==> src/rtl/ctrl_campos_vga_if.sv <==
// ============================================================================
//  Module      : ctrl_campos_vga_if
//  Description : Button / RTC inputs and shadowed display selects exchanged
//                between the control sequencer and its surroundings.
//  Revision    : 1.0 - initial release
// ============================================================================
`default_nettype none

interface ctrl_campos_vga_if;
    logic       btn_prog;
    logic       btn_modo;
    logic       btn_izq;
    logic       btn_der;
    logic       alarma_req;
    logic       btn_apagar;
    logic       frame_fin;
    logic       P_HORA;
    logic       P_FECHA;
    logic       P_CRONO;
    logic [8:0] cam_co;
    logic       bit_alarma;
    logic       prog_activo;

    // Drives buttons/pulses, observes the display selects
    modport master (
        output btn_prog, btn_modo, btn_izq, btn_der, alarma_req, btn_apagar, frame_fin,
        input  P_HORA, P_FECHA, P_CRONO, cam_co, bit_alarma, prog_activo
    );

    // The sequencer itself
    modport slave (
        input  btn_prog, btn_modo, btn_izq, btn_der, alarma_req, btn_apagar, frame_fin,
        output P_HORA, P_FECHA, P_CRONO, cam_co, bit_alarma, prog_activo
    );
endinterface

`default_nettype wire

==> src/rtl/ctrl_campos_vga.sv <==
// ============================================================================
//  Module      : ctrl_campos_vga
//  Description : Sequences the VGA colouring stage: page selects, one-hot
//                field cursor and alarm flag. Display outputs are shadowed
//                and only update on frame_fin (vertical blank).
//  Revision    : 1.0 - initial release
// ============================================================================
`default_nettype none

module ctrl_campos_vga #(
    parameter int          TIMEOUT_W  = 27,
    parameter int          TIMEOUT    = 100000000,
    parameter logic [28:0] ALARMA_LEN = 29'd500000000
) (
    input  wire logic         reloj,
    input  wire logic         resetM,
    ctrl_campos_vga_if.slave  bus
);

    localparam logic [1:0] c_ST_REPOSO = 2'd0;
    localparam logic [1:0] c_ST_PROG   = 2'd1;
    localparam logic [1:0] c_ST_ALARMA = 2'd2;

    localparam logic [1:0] c_TG_HORA  = 2'd0;
    localparam logic [1:0] c_TG_FECHA = 2'd1;
    localparam logic [1:0] c_TG_CRONO = 2'd2;

    localparam logic [TIMEOUT_W-1:0] c_TIMEOUT = TIMEOUT_W'(TIMEOUT);

    // ------------------------------------------------------------------
    // Button edge detection: one registered copy per button, and the
    // edge itself is registered so every decision uses aligned pulses.
    // Bit order: {apagar, prog, modo, izq, der}
    // ------------------------------------------------------------------
    logic [4:0] w_btn;
    logic [4:0] r_btn_q;
    logic [4:0] r_edge;
    logic       r_alarma_q;

    assign w_btn = {bus.btn_apagar, bus.btn_prog, bus.btn_modo, bus.btn_izq, bus.btn_der};

    logic w_e_apagar, w_e_prog, w_e_modo, w_e_izq, w_e_der, w_any_edge;
    assign w_e_apagar = r_edge[4];
    assign w_e_prog   = r_edge[3];
    assign w_e_modo   = r_edge[2];
    assign w_e_izq    = r_edge[1];
    assign w_e_der    = r_edge[0];
    assign w_any_edge = |r_edge;

    // Register button levels, their rising edges and the RTC alarm pulse
    always_ff @(posedge reloj or posedge resetM) begin
        if (resetM) begin
            r_btn_q    <= 5'd0;
            r_edge     <= 5'd0;
            r_alarma_q <= 1'b0;
        end else begin
            r_btn_q    <= w_btn;
            r_edge     <= w_btn & ~r_btn_q;
            r_alarma_q <= bus.alarma_req;
        end
    end

    // ------------------------------------------------------------------
    // FSM and its data registers
    // ------------------------------------------------------------------
    logic [1:0]           r_state,  w_state_nx;
    logic [1:0]           r_target, w_target_nx;
    logic [1:0]           r_cursor, w_cursor_nx;
    logic [TIMEOUT_W-1:0] r_idle,   w_idle_nx;
    logic [28:0]          r_acnt,   w_acnt_nx;

    function automatic logic [1:0] f_next_target(input logic [1:0] t);
        case (t)
            c_TG_HORA:  f_next_target = c_TG_FECHA;
            c_TG_FECHA: f_next_target = c_TG_CRONO;
            default:    f_next_target = c_TG_HORA;
        endcase
    endfunction

    // State register with its cursor, target and counters
    always_ff @(posedge reloj or posedge resetM) begin
        if (resetM) begin
            r_state  <= c_ST_REPOSO;
            r_target <= c_TG_HORA;
            r_cursor <= 2'd0;
            r_idle   <= '0;
            r_acnt   <= 29'd0;
        end else begin
            r_state  <= w_state_nx;
            r_target <= w_target_nx;
            r_cursor <= w_cursor_nx;
            r_idle   <= w_idle_nx;
            r_acnt   <= w_acnt_nx;
        end
    end

    // Next-state logic; the if/else order encodes the input priority
    always_comb begin
        w_state_nx  = r_state;
        w_target_nx = r_target;
        w_cursor_nx = r_cursor;
        w_idle_nx   = r_idle;
        w_acnt_nx   = r_acnt;

        if (r_alarma_q) begin
            // Alarm wins from any state; a repeat request restarts the count
            w_state_nx  = c_ST_ALARMA;
            w_cursor_nx = 2'd0;
            w_idle_nx   = '0;
            w_acnt_nx   = 29'd0;
        end else begin
            case (r_state)
                c_ST_REPOSO: begin
                    w_idle_nx = '0;
                    w_acnt_nx = 29'd0;
                    if (w_e_apagar) begin
                        // Nothing to acknowledge; consumes the cycle
                    end else if (w_e_prog) begin
                        w_state_nx  = c_ST_PROG;
                        w_cursor_nx = 2'd0;
                    end else if (w_e_modo) begin
                        w_target_nx = f_next_target(r_target);
                    end
                end

                c_ST_PROG: begin
                    w_acnt_nx = 29'd0;
                    if (w_any_edge) begin
                        w_idle_nx = '0;
                    end else if (r_idle != c_TIMEOUT) begin
                        w_idle_nx = r_idle + 1'b1;
                    end

                    if (w_e_apagar) begin
                        // No alarm pending; only counts as activity
                    end else if (w_e_prog) begin
                        w_state_nx  = c_ST_REPOSO;
                        w_cursor_nx = 2'd0;
                    end else if (w_e_modo) begin
                        w_target_nx = f_next_target(r_target);
                        w_cursor_nx = 2'd0;
                    end else if (w_e_izq) begin
                        w_cursor_nx = (r_cursor == 2'd0) ? 2'd2 : r_cursor - 2'd1;
                    end else if (w_e_der) begin
                        w_cursor_nx = (r_cursor == 2'd2) ? 2'd0 : r_cursor + 2'd1;
                    end else if (r_idle == c_TIMEOUT) begin
                        w_state_nx  = c_ST_REPOSO;
                        w_cursor_nx = 2'd0;
                        w_idle_nx   = '0;
                    end
                end

                c_ST_ALARMA: begin
                    w_idle_nx   = '0;
                    w_cursor_nx = 2'd0;
                    if (w_e_apagar || (r_acnt == ALARMA_LEN)) begin
                        w_state_nx = c_ST_REPOSO;
                        w_acnt_nx  = 29'd0;
                    end else begin
                        w_acnt_nx = r_acnt + 29'd1;
                    end
                end

                default: begin
                    w_state_nx  = c_ST_REPOSO;
                    w_target_nx = c_TG_HORA;
                    w_cursor_nx = 2'd0;
                    w_idle_nx   = '0;
                    w_acnt_nx   = 29'd0;
                end
            endcase
        end
    end

    // ------------------------------------------------------------------
    // Output logic: next-display values derived from the current state
    // ------------------------------------------------------------------
    logic       w_hora_nx, w_fecha_nx, w_crono_nx, w_alarma_nx;
    logic [2:0] w_group;
    logic [8:0] w_cam_nx;

    // Decode page selects, cursor position and alarm flag
    always_comb begin
        w_hora_nx   = 1'b0;
        w_fecha_nx  = 1'b0;
        w_crono_nx  = 1'b0;
        w_cam_nx    = 9'd0;
        w_group     = 3'b100 >> r_cursor;
        w_alarma_nx = (r_state == c_ST_ALARMA);

        case (r_target)
            c_TG_FECHA: w_fecha_nx = 1'b1;
            c_TG_CRONO: w_crono_nx = 1'b1;
            default:    w_hora_nx  = 1'b1;
        endcase

        if (r_state == c_ST_PROG) begin
            case (r_target)
                c_TG_FECHA: w_cam_nx = {3'b000, w_group, 3'b000};
                c_TG_CRONO: w_cam_nx = {6'b000000, w_group};
                default:    w_cam_nx = {w_group, 6'b000000};
            endcase
        end
    end

    // ------------------------------------------------------------------
    // Shadow registers: display outputs only move during vertical blank
    // ------------------------------------------------------------------
    logic       r_p_hora, r_p_fecha, r_p_crono, r_bit_alarma;
    logic [8:0] r_cam_co;

    // Load next-display values on frame_fin
    always_ff @(posedge reloj or posedge resetM) begin
        if (resetM) begin
            r_p_hora     <= 1'b1;
            r_p_fecha    <= 1'b0;
            r_p_crono    <= 1'b0;
            r_cam_co     <= 9'd0;
            r_bit_alarma <= 1'b0;
        end else if (bus.frame_fin) begin
            r_p_hora     <= w_hora_nx;
            r_p_fecha    <= w_fecha_nx;
            r_p_crono    <= w_crono_nx;
            r_cam_co     <= w_cam_nx;
            r_bit_alarma <= w_alarma_nx;
        end
    end

    assign bus.P_HORA      = r_p_hora;
    assign bus.P_FECHA     = r_p_fecha;
    assign bus.P_CRONO     = r_p_crono;
    assign bus.cam_co      = r_cam_co;
    assign bus.bit_alarma  = r_bit_alarma;
    // Unshadowed: RTC write gating must follow the state immediately
    assign bus.prog_activo = (r_state == c_ST_PROG);

endmodule

`default_nettype wire

==> src/flat_wrapper.sv <==
// flat-port wrapper written by rule: the top's interface ports become plain ports
module ctrl_campos_vga_flat 
#(
    parameter int          TIMEOUT_W  = 27,
    parameter int          TIMEOUT    = 100000000,
    parameter logic [28:0] ALARMA_LEN = 29'd500000000
)
  (reloj, resetM, bus_btn_prog, bus_btn_modo, bus_btn_izq, bus_btn_der, bus_alarma_req, bus_btn_apagar, bus_frame_fin, bus_P_HORA, bus_P_FECHA, bus_P_CRONO, bus_cam_co, bus_bit_alarma, bus_prog_activo);
  ctrl_campos_vga_if bus_i ();
  input  wire logic reloj;
  input  wire logic resetM;
  input wire logic [$bits(bus_i.btn_prog)-1:0] bus_btn_prog;
  input wire logic [$bits(bus_i.btn_modo)-1:0] bus_btn_modo;
  input wire logic [$bits(bus_i.btn_izq)-1:0] bus_btn_izq;
  input wire logic [$bits(bus_i.btn_der)-1:0] bus_btn_der;
  input wire logic [$bits(bus_i.alarma_req)-1:0] bus_alarma_req;
  input wire logic [$bits(bus_i.btn_apagar)-1:0] bus_btn_apagar;
  input wire logic [$bits(bus_i.frame_fin)-1:0] bus_frame_fin;
  output wire logic [$bits(bus_i.P_HORA)-1:0] bus_P_HORA;
  output wire logic [$bits(bus_i.P_FECHA)-1:0] bus_P_FECHA;
  output wire logic [$bits(bus_i.P_CRONO)-1:0] bus_P_CRONO;
  output wire logic [$bits(bus_i.cam_co)-1:0] bus_cam_co;
  output wire logic [$bits(bus_i.bit_alarma)-1:0] bus_bit_alarma;
  output wire logic [$bits(bus_i.prog_activo)-1:0] bus_prog_activo;
  assign bus_i.btn_prog = bus_btn_prog;
  assign bus_i.btn_modo = bus_btn_modo;
  assign bus_i.btn_izq = bus_btn_izq;
  assign bus_i.btn_der = bus_btn_der;
  assign bus_i.alarma_req = bus_alarma_req;
  assign bus_i.btn_apagar = bus_btn_apagar;
  assign bus_i.frame_fin = bus_frame_fin;
  assign bus_P_HORA = bus_i.P_HORA;
  assign bus_P_FECHA = bus_i.P_FECHA;
  assign bus_P_CRONO = bus_i.P_CRONO;
  assign bus_cam_co = bus_i.cam_co;
  assign bus_bit_alarma = bus_i.bit_alarma;
  assign bus_prog_activo = bus_i.prog_activo;
  ctrl_campos_vga #(.TIMEOUT_W(TIMEOUT_W), .TIMEOUT(TIMEOUT), .ALARMA_LEN(ALARMA_LEN)) u_core (.reloj(reloj), .resetM(resetM), .bus(bus_i));
endmodule
==> config.mk <==
export PLATFORM = asap7
export DESIGN_NAME = ctrl_campos_vga_flat
export DESIGN_NICKNAME = d
export VERILOG_FILES = /design/src/rtl/ctrl_campos_vga_if.sv /design/src/rtl/ctrl_campos_vga.sv /design/src/flat_wrapper.sv
export SDC_FILE = /design/constraint.sdc
export NUM_CORES = 1
export LEC_CHECK = 0
export ABC_CLOCK_PERIOD_IN_PS = 310
export BUFFER_PORTS_ARGS = -buffer_cell BUFx2_ASAP7_75t_R
export CAP_MARGIN = 25
export CORE_ASPECT_RATIO = 1.4
export CORE_UTILIZATION = 30
export CORNER = BC
export DETAILED_ROUTE_END_ITERATION = 12
export GPL_TIMING_DRIVEN = 0
export PLACE_DENSITY = 0.58
export REMOVE_ABC_BUFFERS = 1
export SYNTH_ARGS = -nofsm -noshare
export SYNTH_HDL_FRONTEND = slang
export SYNTH_SLANG_ARGS = --single-unit
export TNS_END_PERCENT = 5
==> constraint.sdc <==
# times in ps, capacitances in fF
create_clock -name reloj -period 310 [get_ports reloj]
set_input_delay 31 -clock reloj [delete_from_list [all_inputs] [get_ports reloj]]
set_output_delay 31 -clock reloj [all_outputs]
set_load 0.5 [all_outputs]
==> run metrics, run 1 <==
hold crit path type=input pin to register; Tmin final=265 ps; Period Utilization, post-route=0.854; share of cells above drive strength 1=0.229; via-per-instance ratio=6.14; worst stage delay on the critical path=57 ps; RSZ-0062 raised after global routing=false; most frequent CP cell=OR4x1; total of max-cap violations=0; cell count after synthesis=411; final setup fails=0; Reg clk slew, reported paths=21 ps; top post-synthesis cells by count=DFFASRHQNx1 (86), AND3x1 (44), INVx1 (43), NAND2x1 (31), OR4x1 (23); area leader, netlist=DFFASRHQNx1; Worst Setup Start Kind=register; DR iter-0 viols=116; worst path bufs/invs=0; Max H-tree Level=3; Crit. End Element=register; Detail Placement HPWL=772 um; Peak supply drop=2240 uV; Synth top area share=0.517; Psw=0.229 mW; Seq pwr share=0.451; Total Power=0.616 mW; P_int=0.387 mW; TritonRoute pass-1 iters=3; Post-DRT Antenna Nets=0; vias in the first global route=3914; fmax=3.78 GHz; pin count of the biggest net entering global routing=37; worst-path fanout max=25; DR vias=4063; port bufs=22; worst setup margin=45.1 ps; first-pass GRT wire length=1.80 mm; Cell Pwr Density=8260 mW/mm2; switch share=0.371; Synth cell types=33; Ant. Diodes=0; Total GRT Usage=0.0497; die area=273 um2; Clock Tree Root=BUFx4; LEAKAGE=31.8 nW; grt ovf=0; maximum clock path buffer count=2; Skew-Pair Late Insertion Delay=50 ps; core area=208 um2; top-count cell post-synth=DFFASRHQNx1; Total Routed Length=1.06 mm; CP top delay family=simple AND/OR/NAND/NOR gates; die height=19.2 um; sequential element share of the synthesized area=0.517; Netlist Area Pre-Place=63.1 um2; fin nets=540; FP Rows=63; final hold viol count=0; Starting Density=0.304; Post-Syn Area per Cell=0.153 um2; CTS tree=done; Layout area overhead=18.3%; Top FF cell, synth=DFFASRHQNx1; Max Clock Skew=4.60 ps; ys async rst share=1.00; Arr. time, crit path=309 ps; routability cong.=0.523; Worst path slowest cell=DFFASRHQNx1; # fillers=1010; critical path data required time=355 ps; Crit Path Class=register to register; status=finished, final reports clean; Num Clock Sinks=86; relative slew slack=0.570; Top Ports=23; Slew @ Worst Pin=138 ps; total CTS buffers=9; Yosys warnings=1; wire per inst=1.61 um; worst-path cell chain=OR4x1, OR4x1, OR4x1, OA21x2, OA211x2; pre-CTS setup slack=49.7 ps; die span in x=14.3 um; post_cts resized=0; Comb pwr share=0.140; Synth area leaders=DFFASRHQNx1 (52%), AND3x1 (6.1%), NAND2x1 (4.3%); synthesized flop and latch total=86; Residual DRC=0; clock share of power=0.409; max-slew violations=0
## cells by family (layout without fill, tap and decap cells)
family          count (synthesis)  after routing  share of synthesized area
compound gates                 50             50                     0.0906
xor+xnor                       16             16                     0.0407
buf+inv                        58             98                     0.0504
flops                          86             86                      0.517
other cells                     1             86                   0.000693
simple gates                  200            200                      0.301
## sequential cells by signal, indices dropped and copies added, names as in the netlist
name	count
u_core.bus.bit_alarma	1
u_core.r_cursor	2
u_core.bus.P_FECHA	1
u_core.r_alarma_q	1
u_core.r_acnt	29
u_core.r_idle	27
u_core.r_target	2
u_core.bus.P_CRONO	1
u_core.r_edge	5
u_core.r_state	2
u_core.bus.cam_co	9
u_core.r_btn_q	5
u_core.bus.P_HORA	1
## power by group through the flow
stage | combinational, mW | clock [mW] | sequential [mW]
finish | 0.0863 | 0.252 | 0.278
global route | 0.0920 | 0.267 | 0.279
CTS | 0.0866 | 0.257 | 0.278
detailed placement | 0.0829 | 0 | 0.286
global placement | 0.0774 | 0 | 0.287
floorplan | 0.0603 | 0 | 0.285
## worst register-to-register path: cells and delay by family, from the launching register on
kind             cells  stage delay (ps)
AND/OR/NAND/NOR      3              112
flip-flops           1               57
AO/OA/AOI/OAI        2               91
## layout make-up
| class | instances | area (um2) | share of cell area |
|---|---|---|---|
| clock inverter | 7 | 1.08 | 0.0145 |
| sequential | 86 | 32.6 | 0.437 |
| multi-input combinational | 266 | 27.3 | 0.365 |
| timing repair buffer | 39 | 3.41 | 0.0457 |
| inverter | 43 | 1.90 | 0.0254 |
| tap | 126 | 3.67 | 0.0493 |
| tie | 86 | 3.76 | 0.0504 |
| clock buffer | 9 | 0.919 | 0.0123 |
## worst paths after layout
| path | from | end | slack, ps | cells past startpoint |
|---|---|---|---|---|
| min reg2reg | u_core.r_btn_q[0]$_DFF_PP0_ | u_core.r_edge[0]$_DFF_PP0_ | 37 | 1 |
| min in group asynchronous | resetM | u_core.r_idle[15]$_DFF_PP0_ | 3 | 2 |
| max in group asynchronous | resetM | u_core.r_acnt[7]$_DFF_PP0_ | 210 | 4 |
| max | u_core.r_idle[13]$_DFF_PP0_ | u_core.r_idle[24]$_DFF_PP0_ | 45 | 5 |
| max reg2reg | u_core.r_idle[13]$_DFF_PP0_ | u_core.r_idle[24]$_DFF_PP0_ | 45 | 5 |
| min | bus_alarma_req | u_core.r_alarma_q$_DFF_PP0_ | 3 | 3 |
## what timing repair did
action / CTS / global route
setup endpoints to repair: 0 / 0
hold buffers: 13 / 1
hold endpoints to repair: 11 / 1
setup buffers: 0 / 0
## metal layers
layer / part of all wire / track usage / wire length, um / up-vias
M7: 0 / 0 / 0 / -
M6: 0 / 0 / 0 / 0
M5: 0.019 / 0.0150 / 20 / 0
M4: 0.052 / 0.0128 / 55 / 15
M3: 0.54 / 0.107 / 577 / 127
M2: 0.39 / 0.107 / 410 / 2336
M1: - / - / - / 1585
## stage by stage
step                      setup TNS, ps  std cells  area (um2)  hold slack (ps)  utilization
final                                 0        662        74.6             2.71        0.359
after global routing                  0        662        74.6            0.510        0.359
after CTS                             0        661        74.5            0.161        0.359
after detailed placement              0        632        71.6             32.4        0.345
after global placement            -24.3        629        70.8             32.2        0.341
after floorplan                       0        481        65.5             21.0            -
## layout by cell type, fill, tap and decap left out, types with 13 or more instances in the layout
cell          n
AND3x1       44
INVx1        42
OR3x1        21
TIEHIx1      86
AND2x2       21
OAI21x1      14
DFFASRHQNx1  86
NAND2x1      31
OR4x1        23
AND4x1       13
BUFx2        36
(Power assumes the default switching activity.)
==> run 2, diff against run 1 <==
--- a/config.mk
+++ b/config.mk
@@ -9,11 +9,11 @@
 export BUFFER_PORTS_ARGS = -buffer_cell BUFx2_ASAP7_75t_R
 export CAP_MARGIN = 25
 export CORE_ASPECT_RATIO = 1.4
-export CORE_UTILIZATION = 30
+export CORE_UTILIZATION = 60
 export CORNER = BC
 export DETAILED_ROUTE_END_ITERATION = 12
 export GPL_TIMING_DRIVEN = 0
-export PLACE_DENSITY = 0.58
+export PLACE_DENSITY = 0.91
 export REMOVE_ABC_BUFFERS = 1
 export SYNTH_ARGS = -nofsm -noshare
 export SYNTH_HDL_FRONTEND = slang
==> run metrics, run 2 (synthesis results as in run 1) <==
Crit. End Element=register (unchanged); TritonRoute pass-1 iters=4 (was 3); routability cong.=0.580 (was 0.523); grt ovf=0 (unchanged); Total Routed Length=1.05 mm (was 1.06 mm); die area=151 um2 (was 273 um2); Layout area overhead=15.9% (was 18.3%); Reg2Reg Setup Slack=45 ps (about the same); critical path data required time=353 ps (was 355 ps); clock share of power=0.447 (was 0.409); most frequent CP cell=OR4x1 (unchanged); most frequent cells in the layout=DFFASRHQNx1 (86), TIEHIx1 (86), AND3x1 (44) (unchanged); relative slew slack=0.561 (was 0.570); wire per inst=1.70 um (was 1.61 um); M2 Routed Length=333 um (was 410 um); R2R depth=5 (unchanged); Residual DRC=0 (unchanged); Top Ports=23 (unchanged); DR iter-0 viols=111 (was 116); worst-path fanout max=25 (unchanged); CP top delay family=simple AND/OR/NAND/NOR gates (unchanged); Period Utilization, post-route=0.855 (was 0.854); RSZ-0062 raised after global routing=false (unchanged); DR vias=4122 (was 4063); fin nets=537 (was 540); Post-DRT Antenna Nets=0 (unchanged); Comb pwr share=0.130 (was 0.140); # fillers=470 (was 1010); total CTS buffers=9 (unchanged); R2R Path Start=u_core.r_idle[13]$_DFF_PP0_ (unchanged); Starting Density=0.618 (was 0.304); share of cells above drive strength 1=0.225 (was 0.229); Worst path slowest cell=DFFASRHQNx1 (unchanged); FP Rows=44 (was 63); worst stage delay on the critical path=57 ps (about the same); die height=14.1 um (was 19.2 um); Peak supply drop=2820 uV (was 2240 uV); Tmin final=265 ps (about the same); RR Endpoint=u_core.r_idle[24]$_DFF_PP0_ (unchanged); Clock Tree Root=BUFx4 (unchanged); Max Clock Skew=3.27 ps (was 4.60 ps); final hold viol count=0 (unchanged); max-slew violations=0 (unchanged); core area=102 um2 (was 208 um2); Arr. time, crit path=308 ps (was 309 ps); WL M4=70 um (was 55 um); worst path bufs/invs=0 (unchanged); Slew @ Worst Pin=141 ps (was 138 ps); worst-path cell chain=OR4x1, OR4x1, OR4x1, OA21x2, OA211x2 (unchanged); maximum clock path buffer count=2 (unchanged); Non-Filler Instances=621 (was 662); status=finished, final reports clean (unchanged); Total GRT Usage=0.0919 (was 0.0497); final setup fails=0 (unchanged); Crit Path Class=register to register (unchanged); Num Clock Sinks=86 (unchanged); Seq pwr share=0.423 (was 0.451); vias in the first global route=4009 (was 3914); Biggest register=u_core.r_acnt (unchanged); Ant. Diodes=0 (unchanged); total of max-cap violations=0 (unchanged); Psw=0.210 mW (was 0.229 mW); Final Core Density=0.717 (was 0.359); Worst Setup Start Kind=register (unchanged); port bufs=22 (unchanged); Min-Delay Path Depth=3 (unchanged); Reg clk slew, reported paths=19 ps (was 21 ps); Cell Pwr Density=8990 mW/mm2 (was 8260 mW/mm2); first-pass GRT wire length=1.79 mm (was 1.80 mm); Max H-tree Level=3 (unchanged); P_int=0.448 mW (was 0.387 mW); max FFs per register=29 (unchanged); Worst Hold End=u_core.r_btn_q[4]$_DFF_PP0_ (was u_core.r_alarma_q$_DFF_PP0_); via-per-instance ratio=6.64 (was 6.14); fmax=3.77 GHz (was 3.78 GHz); Detail Placement HPWL=754 um (was 772 um); hold path start=bus_btn_apagar (was bus_alarma_req); CTS tree=done (unchanged); switch share=0.319 (was 0.371); dpl cells=593 (was 632); pin count of the biggest net entering global routing=45 (was 37); LEAKAGE=31.9 nW (was 31.8 nW); die span in x=10.7 um (was 14.3 um); WL M3=622 um (was 577 um); Skew-Pair Late Insertion Delay=48 ps (was 50 ps); hold crit path type=input pin to register (unchanged)
run 2: cell count changes in the layout (fill, tap and decap cells not counted):
cell | previous run | this run
BUFx12 | 0 | 2
BUFx2 | 36 | 34
BUFx8 | 0 | 2
CKINVDCx5p33 | 2 | 0
INVx3 | 2 | 0
BUFx10 | 0 | 1
BUFx16f | 2 | 1
BUFx6f | 1 | 0
INVx4 | 1 | 2
INVx5 | 2 | 1
run 2: metrics by stage:
stage                     total power [mW]  setup WS [ps]  setup TNS, ps  hold WS, ps  instance area (um2)
after global routing                 0.675           36.1              0         1.92                 73.1
after detailed placement             0.367           51.2              0         32.2                 70.2
final                                0.657           45.0              0         4.61                 73.1
after CTS                            0.657           45.3              0         2.83                 73.1
after floorplan                      0.345           53.5              0         21.0                 65.5
after global placement               0.362          -4.73          -4.73         32.1                 69.7
run 2: repair_timing:
action                                 4_1_cts  5_1_grt
resized for setup                            0        0
endpoints found under the hold margin       11        0
hold buffers                                12        0
setup buffers                                0        0
run 2: worst max-delay path by stage:
stage | startpoint | to | slack [ps] | cells after the start
6_report | u_core.r_idle[13]$_DFF_PP0_ | u_core.r_idle[24]$_DFF_PP0_ | 45 | 5
5_1_grt | u_core.r_idle[13]$_DFF_PP0_ | u_core.r_idle[24]$_DFF_PP0_ | 36 | 5
4_1_cts | u_core.r_idle[13]$_DFF_PP0_ | u_core.r_idle[24]$_DFF_PP0_ | 45 | 5
3_5_place_dp | u_core.r_idle[13]$_DFF_PP0_ | u_core.r_idle[24]$_DFF_PP0_ | 51 | 5
3_3_place_gp | resetM | u_core.bus.P_HORA$_DFFE_PP1P_ | -5 | 2
2_1_floorplan | resetM | u_core.bus.P_HORA$_DFFE_PP1P_ | 53 | 1
run 2: worst register-to-register path, stage delays in order (launching register included):
cell and delay [ps]:
DFFASRHQNx1 57, OR4x1 45, OR4x1 32, OR4x1 36, OA21x2 44, OA211x2 47
run 2: power by group through the flow:
stage	clock [mW]	combinational [mW]	sequential [mW]
2_1_floorplan	0	0.0603	0.285
3_3_place_gp	0	0.0757	0.286
3_5_place_dp	0	0.0809	0.286
4_1_cts	0.294	0.0844	0.278
5_1_grt	0.307	0.0899	0.279
6_report	0.294	0.0853	0.278
run 2: routing by layer:
metal  vias up  share of wire  track usage
M7           -              0            0
M6           0              0            0
M5           0          0.024       0.0286
M4          30          0.066       0.0192
M3         225           0.59        0.215
M2        2288           0.32        0.181
M1        1579              -            -
run 2: layout make-up:
type | instances | area [um2] | area share
flip-flops and latches | 86 | 32.6 | 0.446
well taps | 88 | 2.57 | 0.0351
clock buffers | 13 | 1.74 | 0.0237
inverters | 43 | 1.90 | 0.0259
multi-input cells | 266 | 27.3 | 0.373
clock inverters | 3 | 0.277 | 0.00379
repair buffers | 36 | 3.00 | 0.0411
tie cells | 86 | 3.76 | 0.0515
==> run 3, diff against run 2 <==
--- a/config.mk
+++ b/config.mk
@@ -13,6 +13,7 @@
 export CORNER = BC
 export DETAILED_ROUTE_END_ITERATION = 12
 export GPL_TIMING_DRIVEN = 0
+export HOLD_SLACK_MARGIN = 8.0
 export PLACE_DENSITY = 0.91
 export REMOVE_ABC_BUFFERS = 1
 export SYNTH_ARGS = -nofsm -noshare
==> run metrics, run 3 (synthesis results as in run 1) <==
core area=102 um2 (unchanged); Period Utilization, post-route=0.870 (was 0.855); Worst Setup Start Kind=register (unchanged); FP Rows=44 (unchanged); WL M4=74 um (was 70 um); Reg clk slew, reported paths=21 ps (was 19 ps); port bufs=22 (unchanged); WL M3=669 um (was 622 um); RSZ-0062 raised after global routing=false (unchanged); hold crit path type=input pin to asynchronous set/reset pin (was input pin to register); worst-path fanout max=11 (was 25); pre-CTS setup slack=51.2 ps (unchanged); critical path data required time=346 ps (was 353 ps); die span in x=10.7 um (unchanged); Cell Pwr Density=9030 mW/mm2 (was 8990 mW/mm2); Worst path slowest cell=DFFASRHQNx1 (unchanged); total CTS buffers=9 (unchanged); most frequent CP cell=OR4x1 (unchanged); vias in the first global route=4128 (was 4009); pin count of the biggest net entering global routing=45 (unchanged); via-per-instance ratio=6.74 (was 6.64); routability cong.=0.580 (unchanged); relative slew slack=0.562 (was 0.561); Total Routed Length=1.12 mm (was 1.05 mm); Storage cell area=32.6 um2 (unchanged); maximum clock path buffer count=2 (unchanged); Total Power=0.664 mW (was 0.657 mW); Crit Path Class=register to register (unchanged); Biggest register=u_core.r_acnt (unchanged); CTS tree=done (unchanged); Detail Placement HPWL=754 um (unchanged); M2 Routed Length=345 um (was 333 um); Top Ports=23 (unchanged); wire per inst=1.78 um (was 1.70 um); final hold viol count=0 (unchanged); max FFs per register=29 (unchanged); Tmin final=270 ps (was 265 ps); Num Clock Sinks=86 (unchanged); final setup fails=0 (unchanged); worst-path cell chain=OR5x1, OR4x1, OR4x1, XOR2x2, AND2x2 (was OR4x1, OR4x1, OR4x1, OA21x2, OA211x2); Arr. time, crit path=306 ps (was 308 ps); Residual DRC=0 (unchanged); final hold slack=12.0 ps (was 4.61 ps); die area=151 um2 (unchanged); design area=73.6 um2 (was 73.1 um2); max-slew violations=0 (unchanged); worst stage delay on the critical path=64 ps (was 57 ps); area of the multi-input gates=27.3 um2 (unchanged); Post-DRT Antenna Nets=0 (unchanged); fmax=3.71 GHz (was 3.77 GHz); Clock Tree Root=BUFx4 (unchanged); grt ovf=0 (unchanged); Skew-Pair Late Insertion Delay=49 ps (was 48 ps); Crit. End Element=register (unchanged); Starting Density=0.618 (unchanged); Final Core Density=0.722 (was 0.717); first-pass GRT wire length=1.88 mm (was 1.79 mm); fin nets=544 (was 537); Max H-tree Level=3 (unchanged); Total GRT Usage=0.0967 (was 0.0919); die height=14.1 um (unchanged); DR iter-0 viols=121 (was 111); share of cells above drive strength 1=0.235 (was 0.225); worst setup margin=40.3 ps (was 45.0 ps); Placed Area=70.2 um2 (unchanged); Peak supply drop=2800 uV (was 2820 uV); TritonRoute pass-1 iters=4 (unchanged); Slew @ Worst Pin=140 ps (was 141 ps); post-CTS setup buffer count=0 (unchanged); most frequent cells in the layout=DFFASRHQNx1 (86), TIEHIx1 (86), AND3x1 (44) (unchanged); total of max-cap violations=0 (unchanged); # fillers=465 (was 470); Layout area overhead=16.7% (was 15.9%); DR vias=4230 (was 4122); Ant. Diodes=0 (unchanged); LEAKAGE=32.2 nW (was 31.9 nW); status=finished, final reports clean (unchanged); Max Clock Skew=3.61 ps (was 3.27 ps)
-- run 3: where the power goes --
part	leakage [nW]	total, mW	internal, mW	switching, mW
sequential	8.81	0.278	0.264	0.0144
combinational	21.7	0.0880	0.0367	0.0512
clock	1.66	0.298	0.148	0.150
-- run 3: timing repair --
action                    CTS  global route
resized for setup           0             0
hold buffers               19             0
hold endpoints to repair   20             0
-- run 3: routing by layer --
layer,part of all wire,global-route usage,vias to the layer above
M5,0.025,0.0297,0
M6,0,0,0
M3,0.60,0.232,239
M4,0.066,0.0208,32
M2,0.31,0.182,2366
M1,-,-,1593
M7,0,0,-
-- run 3: final cells by class --
type	instances	share of cell area
flip-flops and latches	86	0.443
multi-input cells	266	0.370
tie cells	86	0.0511
repair buffers	43	0.0477
well taps	88	0.0349
inverters	43	0.0258
clock buffers	13	0.0236
clock inverters	3	0.00376
-- run 3: worst max-delay path: cells and delay by family (launching register included) --
kind | cells | cell delay, ps
simple gates | 4 | 162
flops | 1 | 64
xor+xnor | 1 | 28
-- run 3: worst paths after layout --
check,from,cells past startpoint,slack [ps],end
max in group asynchronous,resetM,3,204,u_core.bus.P_HORA$_DFFE_PP1P_
setup / recovery,u_core.r_acnt[0]$_DFF_PP0_,5,40,u_core.r_acnt[17]$_DFF_PP0_
hold / removal,resetM,2,12,u_core.r_acnt[21]$_DFF_PP0_
min in group reloj,bus_alarma_req,4,16,u_core.r_alarma_q$_DFF_PP0_
hold reg to reg,u_core.bus.cam_co[2]$_DFFE_PP0P_,1,38,u_core.bus.cam_co[2]$_DFFE_PP0P_
setup reg to reg,u_core.r_acnt[0]$_DFF_PP0_,5,40,u_core.r_acnt[17]$_DFF_PP0_
-- run 3: per-stage QoR --
stage | std cells | setup TNS [ps]
2_1_floorplan | 481 | 0
3_3_place_gp | 591 | -4.73
3_5_place_dp | 593 | 0
4_1_cts | 628 | 0
5_1_grt | 628 | 0
6_report | 628 | 0
